$ cat config.mk
export PLATFORM = asap7
export DESIGN_NAME = bpsk_bit_framer
export DESIGN_NICKNAME = d
export VERILOG_FILES = /design/src/rtl/bpsk_bit_framer.sv
export SDC_FILE = /design/constraint.sdc
export NUM_CORES = 1
export LEC_CHECK = 0
export BUFFER_PORTS_ARGS = -buffer_cell BUFx2_ASAP7_75t_R
export CAP_MARGIN = 20
export CORE_ASPECT_RATIO = 1.4
export CORE_MARGIN = 1.5
export CORE_UTILIZATION = 50
export CORNER = TC
export CTS_BUF_LIST = BUFx4_ASAP7_75t_R BUFx8_ASAP7_75t_R
export CTS_CLUSTER_DIAMETER = 10
export DETAILED_ROUTE_END_ITERATION = 16
export GPL_TIMING_DRIVEN = 0
export PLACE_DENSITY = 0.78
export SETUP_SLACK_MARGIN = 20.0
export SYNTH_ARGS = -nofsm -noshare
export SYNTH_HDL_FRONTEND = slang
export SYNTH_SLANG_ARGS = --single-unit
$ cat constraint.sdc
# times in ps, capacitances in fF
create_clock -name clk -period 420 [get_ports clk]
set_clock_uncertainty 10 [all_clocks]
set_input_delay 63 -clock clk [delete_from_list [all_inputs] [get_ports clk]]
set_output_delay 63 -clock clk [all_outputs]
set_load 2 [all_outputs]
$ cat src/rtl/bpsk_bit_framer.sv
// bpsk_bit_framer: frame builder and bit serializer in front of bpsk_modulator.
// Emits an alternating preamble, then a sync word, then payload bytes taken
// from a valid/ready stream, MSB-first, with each bit held SAMPLES_PER_BIT clocks.
// Optional build macro: BPSK_FRAMER_DIFF_ENC_EN enables differential (DBPSK)
// encoding of the emitted bit stream; left undefined, raw bits go out directly.
module bpsk_bit_framer #(
  parameter int                    SAMPLES_PER_BIT = 256,
  parameter int                    PREAMBLE_BITS   = 16,
  parameter int                    SYNC_WIDTH      = 16,
  parameter logic [SYNC_WIDTH-1:0] SYNC_WORD       = 16'hD391
) (
  input  logic       clk,
  input  logic       arst,
  input  logic [7:0] in_data,
  input  logic       in_valid,
  input  logic       in_last,
  output logic       in_ready,
  output logic       mod_s,
  output logic       mod_en,
  output logic       busy,
  output logic       underrun
);

  // Counter widths: the bit index must cover the longest field, which is at
  // least one payload byte (8 bits), so it is never narrower than 3 bits.
  localparam int TICK_W    = (SAMPLES_PER_BIT > 1) ? $clog2(SAMPLES_PER_BIT) : 1;
  localparam int MAX_A     = (PREAMBLE_BITS > SYNC_WIDTH) ? PREAMBLE_BITS : SYNC_WIDTH;
  localparam int MAX_FIELD = (MAX_A > 8) ? MAX_A : 8;
  localparam int BIT_W     = $clog2(MAX_FIELD);

  localparam logic [TICK_W-1:0] TICK_LAST = TICK_W'(SAMPLES_PER_BIT - 1);
  localparam logic [BIT_W-1:0]  PRE_LAST  = BIT_W'(PREAMBLE_BITS - 1);
  localparam logic [BIT_W-1:0]  SYNC_LAST = BIT_W'(SYNC_WIDTH - 1);
  localparam logic [BIT_W-1:0]  BYTE_LAST = BIT_W'(7);

  typedef enum logic [1:0] {
    IDLE,
    PREAMBLE,
    SYNC,
    PAYLOAD
  } state_t;

  state_t              state_q, state_d;
  logic [TICK_W-1:0]   tick_cnt_q, tick_cnt_d;
  logic [BIT_W-1:0]    bit_idx_q, bit_idx_d;
  logic [7:0]          shreg_q, shreg_d;
  logic                last_flag_q, last_flag_d;
  logic                underrun_q, underrun_d;

  logic                bit_end;
  logic                fetch;
  logic                raw_bit;
  logic [SYNC_WIDTH-1:0] sync_shift;

  assign bit_end    = (tick_cnt_q == TICK_LAST);
  assign sync_shift = SYNC_WORD << bit_idx_q;

  // State and datapath registers; reset drops any frame in progress silently.
  always_ff @(posedge clk) begin
    if (arst) begin
      state_q     <= IDLE;
      tick_cnt_q  <= '0;
      bit_idx_q   <= '0;
      shreg_q     <= '0;
      last_flag_q <= 1'b0;
      underrun_q  <= 1'b0;
    end else begin
      state_q     <= state_d;
      tick_cnt_q  <= tick_cnt_d;
      bit_idx_q   <= bit_idx_d;
      shreg_q     <= shreg_d;
      last_flag_q <= last_flag_d;
      underrun_q  <= underrun_d;
    end
  end

  // Next-state logic: walks the fields bit by bit and decides at each fetch
  // point whether a new byte is loaded or the frame is aborted as an underrun.
  always_comb begin
    state_d     = state_q;
    tick_cnt_d  = bit_end ? '0 : tick_cnt_q + TICK_W'(1);
    bit_idx_d   = bit_idx_q;
    shreg_d     = shreg_q;
    last_flag_d = last_flag_q;
    underrun_d  = 1'b0;
    fetch       = 1'b0;
    raw_bit     = 1'b0;

    case (state_q)
      IDLE: begin
        tick_cnt_d = '0;
        bit_idx_d  = '0;
        if (in_valid) begin
          state_d = PREAMBLE;
        end
      end

      PREAMBLE: begin
        raw_bit = ~bit_idx_q[0];
        if (bit_end) begin
          if (bit_idx_q == PRE_LAST) begin
            state_d   = SYNC;
            bit_idx_d = '0;
          end else begin
            bit_idx_d = bit_idx_q + BIT_W'(1);
          end
        end
      end

      SYNC: begin
        raw_bit = sync_shift[SYNC_WIDTH-1];
        if (bit_end) begin
          if (bit_idx_q == SYNC_LAST) begin
            fetch = 1'b1;
          end else begin
            bit_idx_d = bit_idx_q + BIT_W'(1);
          end
        end
      end

      PAYLOAD: begin
        raw_bit = shreg_q[7];
        if (bit_end) begin
          shreg_d = {shreg_q[6:0], 1'b0};
          if (bit_idx_q == BYTE_LAST) begin
            if (last_flag_q) begin
              state_d   = IDLE;
              bit_idx_d = '0;
            end else begin
              fetch = 1'b1;
            end
          end else begin
            bit_idx_d = bit_idx_q + BIT_W'(1);
          end
        end
      end

      default: begin
        state_d = IDLE;
      end
    endcase

    if (fetch) begin
      bit_idx_d = '0;
      if (in_valid) begin
        shreg_d     = in_data;
        last_flag_d = in_last;
        state_d     = PAYLOAD;
      end else begin
        state_d    = IDLE;
        underrun_d = 1'b1;
      end
    end
  end

  assign in_ready = fetch & ~arst;
  assign mod_en   = (state_q != IDLE);
  assign busy     = (state_q != IDLE);
  assign underrun = underrun_q;

`ifdef BPSK_FRAMER_DIFF_ENC_EN
  logic prev_q, prev_d;

  // Last emitted symbol, captured on bit boundaries and cleared while idle so
  // each frame's differential chain starts from zero.
  always_ff @(posedge clk) begin
    if (arst) begin
      prev_q <= 1'b0;
    end else begin
      prev_q <= prev_d;
    end
  end

  // Differential encoder: the emitted symbol toggles whenever the raw bit is 1.
  always_comb begin
    prev_d = prev_q;
    mod_s  = 1'b0;
    if (state_q != IDLE) begin
      mod_s = raw_bit ^ prev_q;
      if (bit_end) begin
        prev_d = mod_s;
      end
    end else begin
      prev_d = 1'b0;
    end
  end
`else
  assign mod_s = raw_bit;
`endif

endmodule

After elaboration in Yosys (flattened, before gate mapping) --
Index checks and enable logic that the tools add are counted.
Storage, ports and cells: bits of input ports 12, output and inout port bits 5, word-level logic and storage cells 68, flip-flop bits (word level) 24
Operators by class: shift operators 1, bitwise operators 4, reduce and logical (&&, ||, !) cells 9, multiplexer cells 29, eq/ne operators 17, add/sub/neg operators 2
Operators with widths (count):
- $mux 8 | 4
- $mux 4 | 7
- $ne 3x3->1 const B | 7
- $mux 2 | 8
- $pmux 4 s4 | 1
- $shl 16x4->16 const A | 1
- $add 8x1->8 const B | 1
- $eq 8x8->1 const B | 1
- $ne 2x2->1 const B | 4
- $reduce_and 7->1 | 1
- $mux 1 | 6
- $pmux 2 s3 | 1
- $reduce_and 5->1 | 1
- $add 4x1->4 const B | 1
- $eq 2x2->1 const B | 2
- $eq 4x3->1 const B | 1
- $eq 4x4->1 const B | 1
- $reduce_bool 4->1 | 1
- $reduce_or 2->1 | 2
- $not 1->1 | 3
- $pmux 1 s3 | 1
- $reduce_or 3->1 | 1
- $eq 2x1->1 const B | 1
- $logic_not 2->1 | 1
- other kinds (4) | 4

Longest topological paths before layout --
Gate-level depths: netlist (run 1).
depth after elaboration 6, depth in mapped cells 7, gate-level depth less buffers 5

Worst setup path before layout (run 1) --
OpenSTA, ideal clock, no wires.
path kind flip-flop to flip-flop, from register bit_idx_q[1], to register state_q[1], clock period less this slack 324.5 ps, setup time 20.1 ps, arrival 294.4 ps, path buffers 1, data required time 389.9 ps, cell stages (with the launch flop) 7, path slack 95.5 ps, cell sequence DFFHQNx1 OR3x1 BUFx6f OR4x1 AOI211x1 AO211x2 OA211x2
Between the ends: word-level cells in the longest chain between the ends 6, elaborated cells between the ends (all ways) 16, those cells by class 8 x eq/ne; 6 x mux; 2 x reduce/logical
Ends and longest elaborated chain:
- start, declared | RTL line 45 | logic [BIT_W-1:0] bit_idx_q, bit_idx_d;
- start signal, assigned | RTL line 70 | bit_idx_q <= bit_idx_d;
- $eq 4x3->1 or $eq 4x4->1 (tied branches) | RTL line 125, 101, 113
- $mux 1, on equally long branches | RTL line 125, 113
- $mux 1, on equally long branches | RTL line 123, 112
- $pmux 1 s2 | RTL line 89 | case (state_q)
- $ne 3x3->1 (no source line) or $reduce_bool 4->1 (tied branches)
- $reduce_and 7->1 (no source line)
- end signal, assigned | RTL line 68 | state_q <= state_d;
- end, declared | RTL line 43 | state_t state_q, state_d;
Several ways; a longest one is shown, not always the timed one. A chain may end at the register's enable or synchronous reset.

Final worst setup path (run 1) --
from register state_q[1], to output port in_ready
Between the ends: word-level cells in the longest chain between the ends 3, elaborated cells between the ends (all ways) 4, those cells by class 2 x eq/ne; 1 x mux; 1 x bitwise
Ends and longest elaborated chain:
- $eq 2x2->1 | RTL line 89
- $pmux 1 s2 * | RTL line 89
- $and 1x1->1 * | RTL line 156 | assign in_ready = fetch & ~arst;
- end, declared | RTL line 17 | output logic in_ready,
Every way passes the cells marked *; elsewhere a longest branch is shown, timed or not.

==> results of run 1 <==
routing by layer:
layer | GRT usage | up-vias | part of all wire
M1 | - | 639 | -
M2 | 0.1002 | 856 | 0.34
M3 | 0.1277 | 68 | 0.56
M4 | 0.01985 | 10 | 0.079
M5 | 0.01565 | 0 | 0.018
M6 | 0 | 0 | 0
M7 | 0 | - | 0
Yosys cell counts (all sizes together):
cell type / number / area share
OA221: 1 / 0.011
AND4: 3 / 0.015
DFFHQN: 24 / 0.34
AO211: 1 / 0.011
NAND2: 17 / 0.073
INV: 10 / 0.021
OAI21: 3 / 0.017
OR5: 2 / 0.011
BUF: 9 / 0.039
OA21: 4 / 0.020
AOI21: 10 / 0.057
NOR3: 1 / 0.0078
XOR2: 1 / 0.0078
AOI22: 1 / 0.0071
NOR2: 6 / 0.026
AND2: 7 / 0.030
OR2: 9 / 0.038
AO21: 13 / 0.055
AND3: 12 / 0.051
AO32: 2 / 0.011
OR4: 5 / 0.025
AOI211: 2 / 0.017
OR3: 19 / 0.083
OA211: 3 / 0.017
AO22: 1 / 0.0064
critical path, cell delays in order (launching register included):
cell	delay (ps)
DFFHQNx1	60
OR2x2	28
BUFx2	31
OR4x1	59
AO21x1	43
NOR2x1	15
BUFx2	23
power by group through the flow:
stage | registers [mW] | logic (mW) | clock network, mW
final | 0.0843 | 0.111 | 0.0415
after global routing | 0.0849 | 0.116 | 0.0438
after CTS | 0.0862 | 0.104 | 0.0416
after detailed placement | 0.0920 | 0.0978 | 0
after global placement | 0.0913 | 0.0963 | 0
after floorplan | 0.0901 | 0.0814 | 0
final cells by class:
class                           instances  area (µm²)  area share
Timing Repair Buffer                   22       1.691     0.06971
Clock buffer                            4      0.4811     0.01983
Sequential cell                        24       7.013      0.2891
Buffer                                  9      0.8019     0.03305
Tap cell                               54       1.575     0.06490
Inverter                               10      0.4374     0.01803
Multi-Input combinational cell        123       12.26      0.5054
layout by cell type (no fill, tap or decap), types with 3 or more instances in the layout:
cell and count:
OR3x1 17, DFFHQNx1 23, AOI21x1 10, AND2x2 7
AO21x1 13, OR4x1 5, BUFx3 6, NOR2x1 6
OA211x2 3, OAI21x1 3, OA21x2 4, BUFx2 23
OR2x2 9, AND3x1 12, INVx1 10, AND4x1 3
NAND2x1 17, BUFx4 3
sequential cells by signal (all words and copies together) (netlist names):
| name | flops |
|---|---|
| bit_idx_q | 4 |
| tick_cnt_q | 8 |
| underrun | 1 |
| last_flag_q | 1 |
| shreg_q | 8 |
| state_q | 2 |
metrics by stage:
step           area, µm²  instances
2_1_floorplan      20.50        166
3_3_place_gp       23.24        236
3_5_place_dp       23.24        236
4_1_cts            24.00        243
5_1_grt            24.26        246
6_report           24.26        246
worst paths after layout:
kind,from,cells after the start,to
worst max register to register,state_q[1]$_SDFFE_PP0P_,7,shreg_q[7]$_SDFF_PP0_
worst min-delay path,in_data[6],3,shreg_q[6]$_SDFF_PP0_
worst max-delay path,state_q[1]$_SDFFE_PP0P_,6,in_ready
worst min register to register,tick_cnt_q[7]$_SDFF_PP0_,1,tick_cnt_q[7]$_SDFF_PP0_
repair_timing:
item | 4_1_cts | 5_1_grt
setup endpoints to repair | 1 | 1
setup buffers | 3 | 3
gates resized for setup | 1 | 0
cells by family after synthesis:
| group | share of synthesized area |
|---|---|
| AOI/OAI and AO/OA | 0.2312 |
| buffers and inverters | 0.06046 |
| xor gates and xnor gates | 0.007824 |
| DFF | 0.3414 |
| and+or+nand+nor | 0.3592 |
==> run metrics, run 1 <==
gp weighted congestion=0.5108; Max Buffers Root-to-Sink=2; Post-Route WL=381 µm; fraction of layout cells with a size suffix above 1=0.3333; die width=8.411 µm; Final Critical Period=389.4 ps; clock-pin slew on the worst setup and hold paths=25 ps; worst endpoint data arrival time=316 ps; Pre-Repair DR Iteration Count=2; Vias/cell=6.394; Clk network pwr share=0.175; sequential power share=0.356; M2 WL=130 µm; status=finished clean; number of global-route vias before repair=1,553; WL M3=212 µm; Die Height=10.58 µm; critical path capture point type=output pin; setup slack after layout=30.58 ps; NetSw=0.08255 mW; DRC violations left=0; GRT Util Overall=0.05528; post-route setup TNS=0 ps; WS Path Type=reg2out; Starting Density=0.5260; Final setup viols=0; Slew HR=0.6586; Pint=0.1541 mW; 1st-iter DRT viols=17; RSZ-0062 raised after global routing=false; ANT cells=0; sequential fraction of the synthesis area=0.3414; Final Cycle Share=0.9272; synth warn=1; Mapped Avg Cell Area=0.1235 µm²; Cell Pwr Density=9754 nW/µm²; required time of the critical path=347 ps; synthesized area=20.50 µm²; CP Max Fanout=10; Comb power frac=0.468; H-tree depth=1; leakage=21.73 nW; FP Rows=27; Worst-Skew Late Latency=54 ps; root buffer cell=BUFx4; Area Growth Syn to Fin=18.35%; Sw Ratio=0.3488; Layout fillers=225; Tightest Pin Transition=109.3 ps; M4 WL=30 µm; nets@finish=205; Final Util=0.6225; grt total ovfl=0; Max Cap Violations=0; Num Clock Sinks=24; Distinct cells, synth=27; #FFs+latches synth=24; die area=88.95 µm²; Core Box Area=38.97 µm²; reg2reg setup slack=87 ps; DRT antenna net count=0; IO buf count=16; peak supply drop=4164 µV; Post-CTS Hold Buffers=0; Final Hold Vio Count=0; CTS tree=done; Fin Hold WS=20.42 ps; FMAX=2568 MHz; startpoint types=register; Setup WS pre-CTS=66.21 ps; syn_nets=178; IO Count=17; Routed wire per std cell=1.549 µm; Design Power=0.2367 mW; Hold Crit Class=in2reg; DPL Wire Length=300.4 µm; fin. max-slew vios=0; pin count of the biggest net entering global routing=14; first-pass GRT wire length=644 µm; CTS buffer count=3; Gate Count Post-Synth=166; vias=1,573
(Power assumes the default switching activity.)
==> run 2: changes to the inputs <==
CORE_UTILIZATION = 60   (was 50)
PLACE_DENSITY = 0.9   (was 0.78)
==> run 2 against run 1 <==
Net effect: clock power about the same; worst hold slack lost 0.34 ps; total power is 0.47% lower; sequential cell count stayed put; maximum frequency decreased by 0.12%; global-route usage grew 0.80 points; critical path depth stayed put; clock-buffer cell count did not move; first-iteration DRC count rose by 130%; die area decreased by 11%; wire length is 1.6% higher; critical path type unchanged; highest routed layer unchanged.
==> run metrics, run 2 (synthesis results as in run 1) <==
die area=78.73 µm² (-11%); H-tree depth=1 (unchanged); RSZ-0062 raised after global routing=false; Vias/cell=6.616 (+3.5%); ANT cells=0 (unchanged); DPL Wire Length=294.5 µm (-2.0%); CP Max Fanout=9 (-1); M4 usage=0.01691 (-0.002937); critical path capture point type=output pin; Post-Route WL=387 µm (+1.6%); Area Growth Syn to Fin=17.93%; Final Hold Vio Count=0 (unchanged); WS Path Type=reg2out; pin count of the biggest net entering global routing=14 (unchanged); startpoint types=register; most frequent cells in the layout=BUFx2, DFFHQNx1, NAND2x1, OR3x1; first-pass GRT wire length=649 µm (+0.78%); peak supply drop=4134 µV (-0.73%); required time of the critical path=347 ps (about the same); CTS buffer count=3 (unchanged); hold path depth=3 (unchanged); root buffer cell=BUFx4; Num Clock Sinks=24 (unchanged); fraction of layout cells with a size suffix above 1=0.3438 (+0.01042); post-route setup TNS=0 ps (unchanged); die width=7.940 µm (-5.6%); Final setup viols=0 (unchanged); Max Buffers Root-to-Sink=2 (unchanged); Tightest Pin Transition=102.9 ps (-6.399 ps); Slew HR=0.6786 (+0.02000); M2 Resource Use GR=0.1222 (+0.02208); vias=1,601 (+1.8%); grt total ovfl=0 (unchanged); Starting Density=0.6180 (+0.09202); M3 global-route usage=0.1441 (+0.01633); WL M3=219 µm (+3.3%); Routed wire per std cell=1.599 µm (+3.3%); 1st-iter DRT viols=39 (+22); DRC violations left=0 (unchanged); GRT Util Overall=0.06324 (+0.007957); worst reg2reg path depth=7 (unchanged); reg2reg start=bit_idx_q[2]$_SDFFE_PP0P_; M2 WL=122 µm (-6.2%); DRT antenna net count=0 (unchanged); Layout fillers=183 (-19%); IO Count=17 (unchanged); Largest regs=shreg_q x8, tick_cnt_q x8, bit_idx_q x4; Max Cap Violations=0 (unchanged); status=finished clean; reg2reg setup slack=85 ps (-2 ps); Reg-to-Reg End=shreg_q[1]$_SDFF_PP0_; Core Box Area=33.17 µm² (-15%); commonest non-fill, non-tap cell in the layout=BUFx2; nets@finish=205 (unchanged); number of global-route vias before repair=1,487 (-4.2%); M4 WL=34 µm (+13%); gp weighted congestion=0.5044 (-1.3%); Worst-Skew Late Latency=54 ps (about the same); clock-pin slew on the worst setup and hold paths=26 ps (about the same); fin. max-slew vios=0 (unchanged); Pre-Repair DR Iteration Count=2 (unchanged); GR peak layer=M3; leakage=21.90 nW (+0.75%); Cell Pwr Density=9743 nW/µm² (-0.11%); FMAX=2565 MHz (-0.12%); CTS tree=done; Die Height=9.916 µm (-6.2%); Hold Crit Class=in2reg; Final Critical Period=389.9 ps (+0.4495 ps); worst endpoint data arrival time=317 ps (about the same); IO buf count=16 (unchanged); Final Cycle Share=0.9283 (+0.001070); CP Capture Point=in_ready; CP Launch Point=bit_idx_q[2]$_SDFFE_PP0P_; FP Rows=25 (-7.4%); Design Power=0.2355 mW (-0.47%)
## run 2: changes by cell type in the layout (fill, tap and decap cells not counted)
| cell | delta |
|---|---|
| AO21x1 | -1 |
| DFFHQNx2 | +1 |
| DFFHQNx1 | -1 |
| AO21x2 | +1 |
## run 2: area by class of cell
| type | instances | area [µm²] | share of cell area |
|---|---|---|---|
| flip-flops and latches | 24 | 7.028 | 0.2907 |
| clock buffers | 4 | 0.4811 | 0.01990 |
| well taps | 50 | 1.458 | 0.06031 |
| repair buffers | 22 | 1.691 | 0.06996 |
| multi-input cells | 123 | 12.28 | 0.5078 |
| plain buffers | 9 | 0.8019 | 0.03317 |
| inverters | 10 | 0.4374 | 0.01809 |
## run 2: worst max-delay path: stages, from the launching register on
cell and delay, ps:
DFFHQNx2 72, OR3x1 36, BUFx6f 22, OR4x1 55
AO21x2 41, NOR2x1 12, BUFx2 22
## run 2: how the worst min path moves through the flow
| stage | start | end |
|---|---|---|
| after detailed placement | tick_cnt_q[7]$_SDFF_PP0_ | tick_cnt_q[7]$_SDFF_PP0_ |
| after global placement | tick_cnt_q[7]$_SDFF_PP0_ | tick_cnt_q[7]$_SDFF_PP0_ |
| after CTS | in_data[2] | shreg_q[2]$_SDFF_PP0_ |
| final | in_data[2] | shreg_q[2]$_SDFF_PP0_ |
| after floorplan | tick_cnt_q[7]$_SDFF_PP0_ | tick_cnt_q[7]$_SDFF_PP0_ |
| after global routing | in_data[5] | shreg_q[5]$_SDFF_PP0_ |
## run 2: metrics by stage
stage	utilization	hold WS, ps	worst slack, ps	instances	cell area [µm²]
4_1_cts	0.7174	20.37	20.59	238	23.79
5_1_grt	0.7288	19.22	22.57	242	24.17
3_5_place_dp	0.6971	48.68	71.63	232	23.12
3_3_place_gp	0.6971	48.04	72.43	232	23.12
6_report	0.7288	20.07	30.13	242	24.17
2_1_floorplan	-	45.53	95.46	166	20.50
## run 2: timing repair
item / 4_1_cts / 5_1_grt
setup buffers: 2 / 4
gates resized for setup: 1 / 2
endpoints found under the setup margin: 1 / 1
hold buffers: 0 / 0
## run 2: routing by layer
layer  share of wire  vias up
M2              0.32      835
M4             0.088       14
M1                 -      639
M3              0.57      113
M6                 0        0
M5             0.026        0
M7                 0        -
## run 2: power by group
part | switching [mW] | internal, mW | leakage [nW]
clock | 0.0207 | 0.0210 | 0.597
combinational | 0.0574 | 0.0525 | 15.9
sequential | 0.00468 | 0.0793 | 5.38
total | 0.0827 | 0.153 | 21.9
==> run 3: changes to the inputs <==
CORE_UTILIZATION = 54   (was 60)
PLACE_DENSITY = 0.86   (was 0.9)
clock period = 350 ps   (was 420 ps; I/O delays follow)
==> run 3 against run 2 <==
Net effect: sequential share of layout area decreased by 1.8 points; non-clock buffer count increased by 16; critical path type unchanged; highest routed layer unchanged; core utilization decreased by 2.2 points; sequential cell count unchanged; wire length is 9.3% higher; cell count rose by 7.4%; global-route usage decreased by 0.30 points; clock power rose by 4%; largest power group unchanged; clock-buffer cell count fell by 1; register-to-register slack got worse by 70 ps; worst setup slack got worse by 22 ps; via count up 3.9%.
==> run metrics, run 3 (synthesis results as in run 1) <==
nets@finish=221 (+7.8%); register area=7.013 µm² (-0.21%); DRT antenna net count=0 (unchanged); Hold Crit Class=in2reg; Vias/cell=6.400 (-3.3%); reg2reg start=tick_cnt_q[0]$_SDFF_PP0_; hold path depth=3 (unchanged); first-pass GRT wire length=686 µm (+5.7%); number of global-route vias before repair=1,599 (+7.5%); Final Cycle Share=0.9769; CTS tree=done; reg2reg setup slack=15 ps (-70 ps); FP Rows=26 (+4.0%); ANT cells=0 (unchanged); Worst-Skew Late Latency=54 ps (about the same); Core Box Area=36.39 µm² (+9.7%); Fin Hold WS=9.024 ps (-11.05 ps); leakage=25.57 nW (+17%); Slowest cell on crit path=DFFHQNx1; most frequent cells in the layout=BUFx3, DFFHQNx1, BUFx2, NAND2x1, OR3x1; Design Power=0.2890 mW (+23%); GRT Util Overall=0.06028 (-0.002960); Post-Route WL=423 µm (+9.3%); root buffer cell=BUFx4; DRC violations left=0 (unchanged); FMAX=2925 MHz; CP Max Fanout=2 (-7); Cell Pwr Density=11,230 nW/µm² (+15%); pin count of the biggest net entering global routing=15 (+1); worst reg2reg path depth=9 (+2); 1st-iter DRT viols=53 (+36%); Area Growth Syn to Fin=25.54%; cell mode on critical path=OR5x1; status=finished clean; gp weighted congestion=0.4895 (-3.0%); H-tree depth=1 (unchanged); Final Critical Period=341.9 ps; Max Cap Violations=0 (unchanged); commonest non-fill, non-tap cell in the layout=BUFx3; Multi-input gate area=12.28 µm² (unchanged); slowest stage delay, CP=59 ps (-13 ps); WS Path Type=reg2out; Reg-to-Reg End=shreg_q[3]$_SDFF_PP0_; worst endpoint data arrival time=279 ps (-37 ps); Pre-Repair DR Iteration Count=2 (unchanged); Layout fillers=195 (+6.6%); Post-CTS Hold Buffers=0 (unchanged); CP cell instances=OR5x1, OR5x1, AO21x2, NOR2x1, BUFx3; Setup WS pre-CTS=1.570 ps (-70.06 ps); Max Buffers Root-to-Sink=2 (unchanged); vias=1,664 (+3.9%); DPL Wire Length=287.6 µm (-2.3%); startpoint types=register; peak supply drop=5067 µV (+23%); Final Hold Vio Count=0 (unchanged); fraction of layout cells with a size suffix above 1=0.3990 (+0.05529); Num Clock Sinks=24 (unchanged); critical path capture point type=output pin; post-route setup TNS=0 ps (unchanged); CP Capture Point=in_ready; required time of the critical path=288 ps (-59 ps); Slew HR=0.8031 (+0.1246); clock-pin slew on the worst setup and hold paths=27 ps (about the same); CTS buffer count=3 (unchanged); grt total ovfl=0 (unchanged); Final setup viols=0 (unchanged); die area=84.45 µm² (+7.3%); Starting Density=0.5633 (-0.05473); die width=8.207 µm (+3.4%); Largest regs=shreg_q x8, tick_cnt_q x8, bit_idx_q x4; Routed wire per std cell=1.627 µm (+1.7%); CP Launch Point=tick_cnt_q[1]$_SDFF_PP0_; setup slack after layout=8.082 ps (-22.05 ps); Die Height=10.29 µm (+3.8%); fin. max-slew vios=0 (unchanged); RSZ-0062 raised after global routing=true; IO Count=17 (unchanged); IO buf count=16 (unchanged); Tightest Pin Transition=63.00 ps (-39.86 ps)
[run 3: stage by stage]
stage	instances	util	cell area, µm²
final	260	0.7071	25.73
after CTS	257	0.6995	25.46
after global routing	260	0.7071	25.73
after global placement	234	0.6370	23.18
after detailed placement	234	0.6370	23.18
after floorplan	166	-	20.50
[run 3: layout make-up]
cell class	instances	share of cell area
multi-input combinational	123	0.4771
tap	52	0.05892
buffer	9	0.03229
timing repair buffer	38	0.1258
sequential	24	0.2725
clock buffer	3	0.01190
clock inverter	1	0.002833
inverter	10	0.01870
[run 3: worst min path at each step]
stage,slack (ps),startpoint,end
2_1_floorplan,46,tick_cnt_q[7]$_SDFF_PP0_,tick_cnt_q[7]$_SDFF_PP0_
3_3_place_gp,48,tick_cnt_q[7]$_SDFF_PP0_,tick_cnt_q[7]$_SDFF_PP0_
3_5_place_dp,49,tick_cnt_q[7]$_SDFF_PP0_,tick_cnt_q[7]$_SDFF_PP0_
4_1_cts,9,in_data[0],shreg_q[0]$_SDFF_PP0_
5_1_grt,8,in_data[0],shreg_q[0]$_SDFF_PP0_
6_report,9,in_data[5],shreg_q[5]$_SDFF_PP0_
[run 3: what timing repair did]
action	CTS	global route
gates cloned	0	0
setup endpoints to repair	13	2
setup buffers	19	3
gates resized for setup	10	1
pin swaps	6	2
[run 3: power breakdown]
part	switching (mW)	internal, mW
Clock	0.0263	0.0169
Sequential	0.00477	0.0951
Combinational	0.0740	0.0720
[run 3: critical path, delay by kind of cell (launching register included)]
kind,cells,cell delay (ps)
flops,1,59
simple gates,3,114
compound gates,1,31
buf+inv,1,20
[run 3: metal layers]
metal / share of wire / global-route usage / up-vias / wire length, µm
M7: 0 / 0 / - / 0
M6: 0 / 0 / 0 / 0
M5: 0.024 / 0.01932 / 0 / 10
M4: 0.066 / 0.01357 / 10 / 28
M3: 0.58 / 0.1389 / 85 / 244
M2: 0.33 / 0.1154 / 898 / 140
M1: - / - / 671 / -
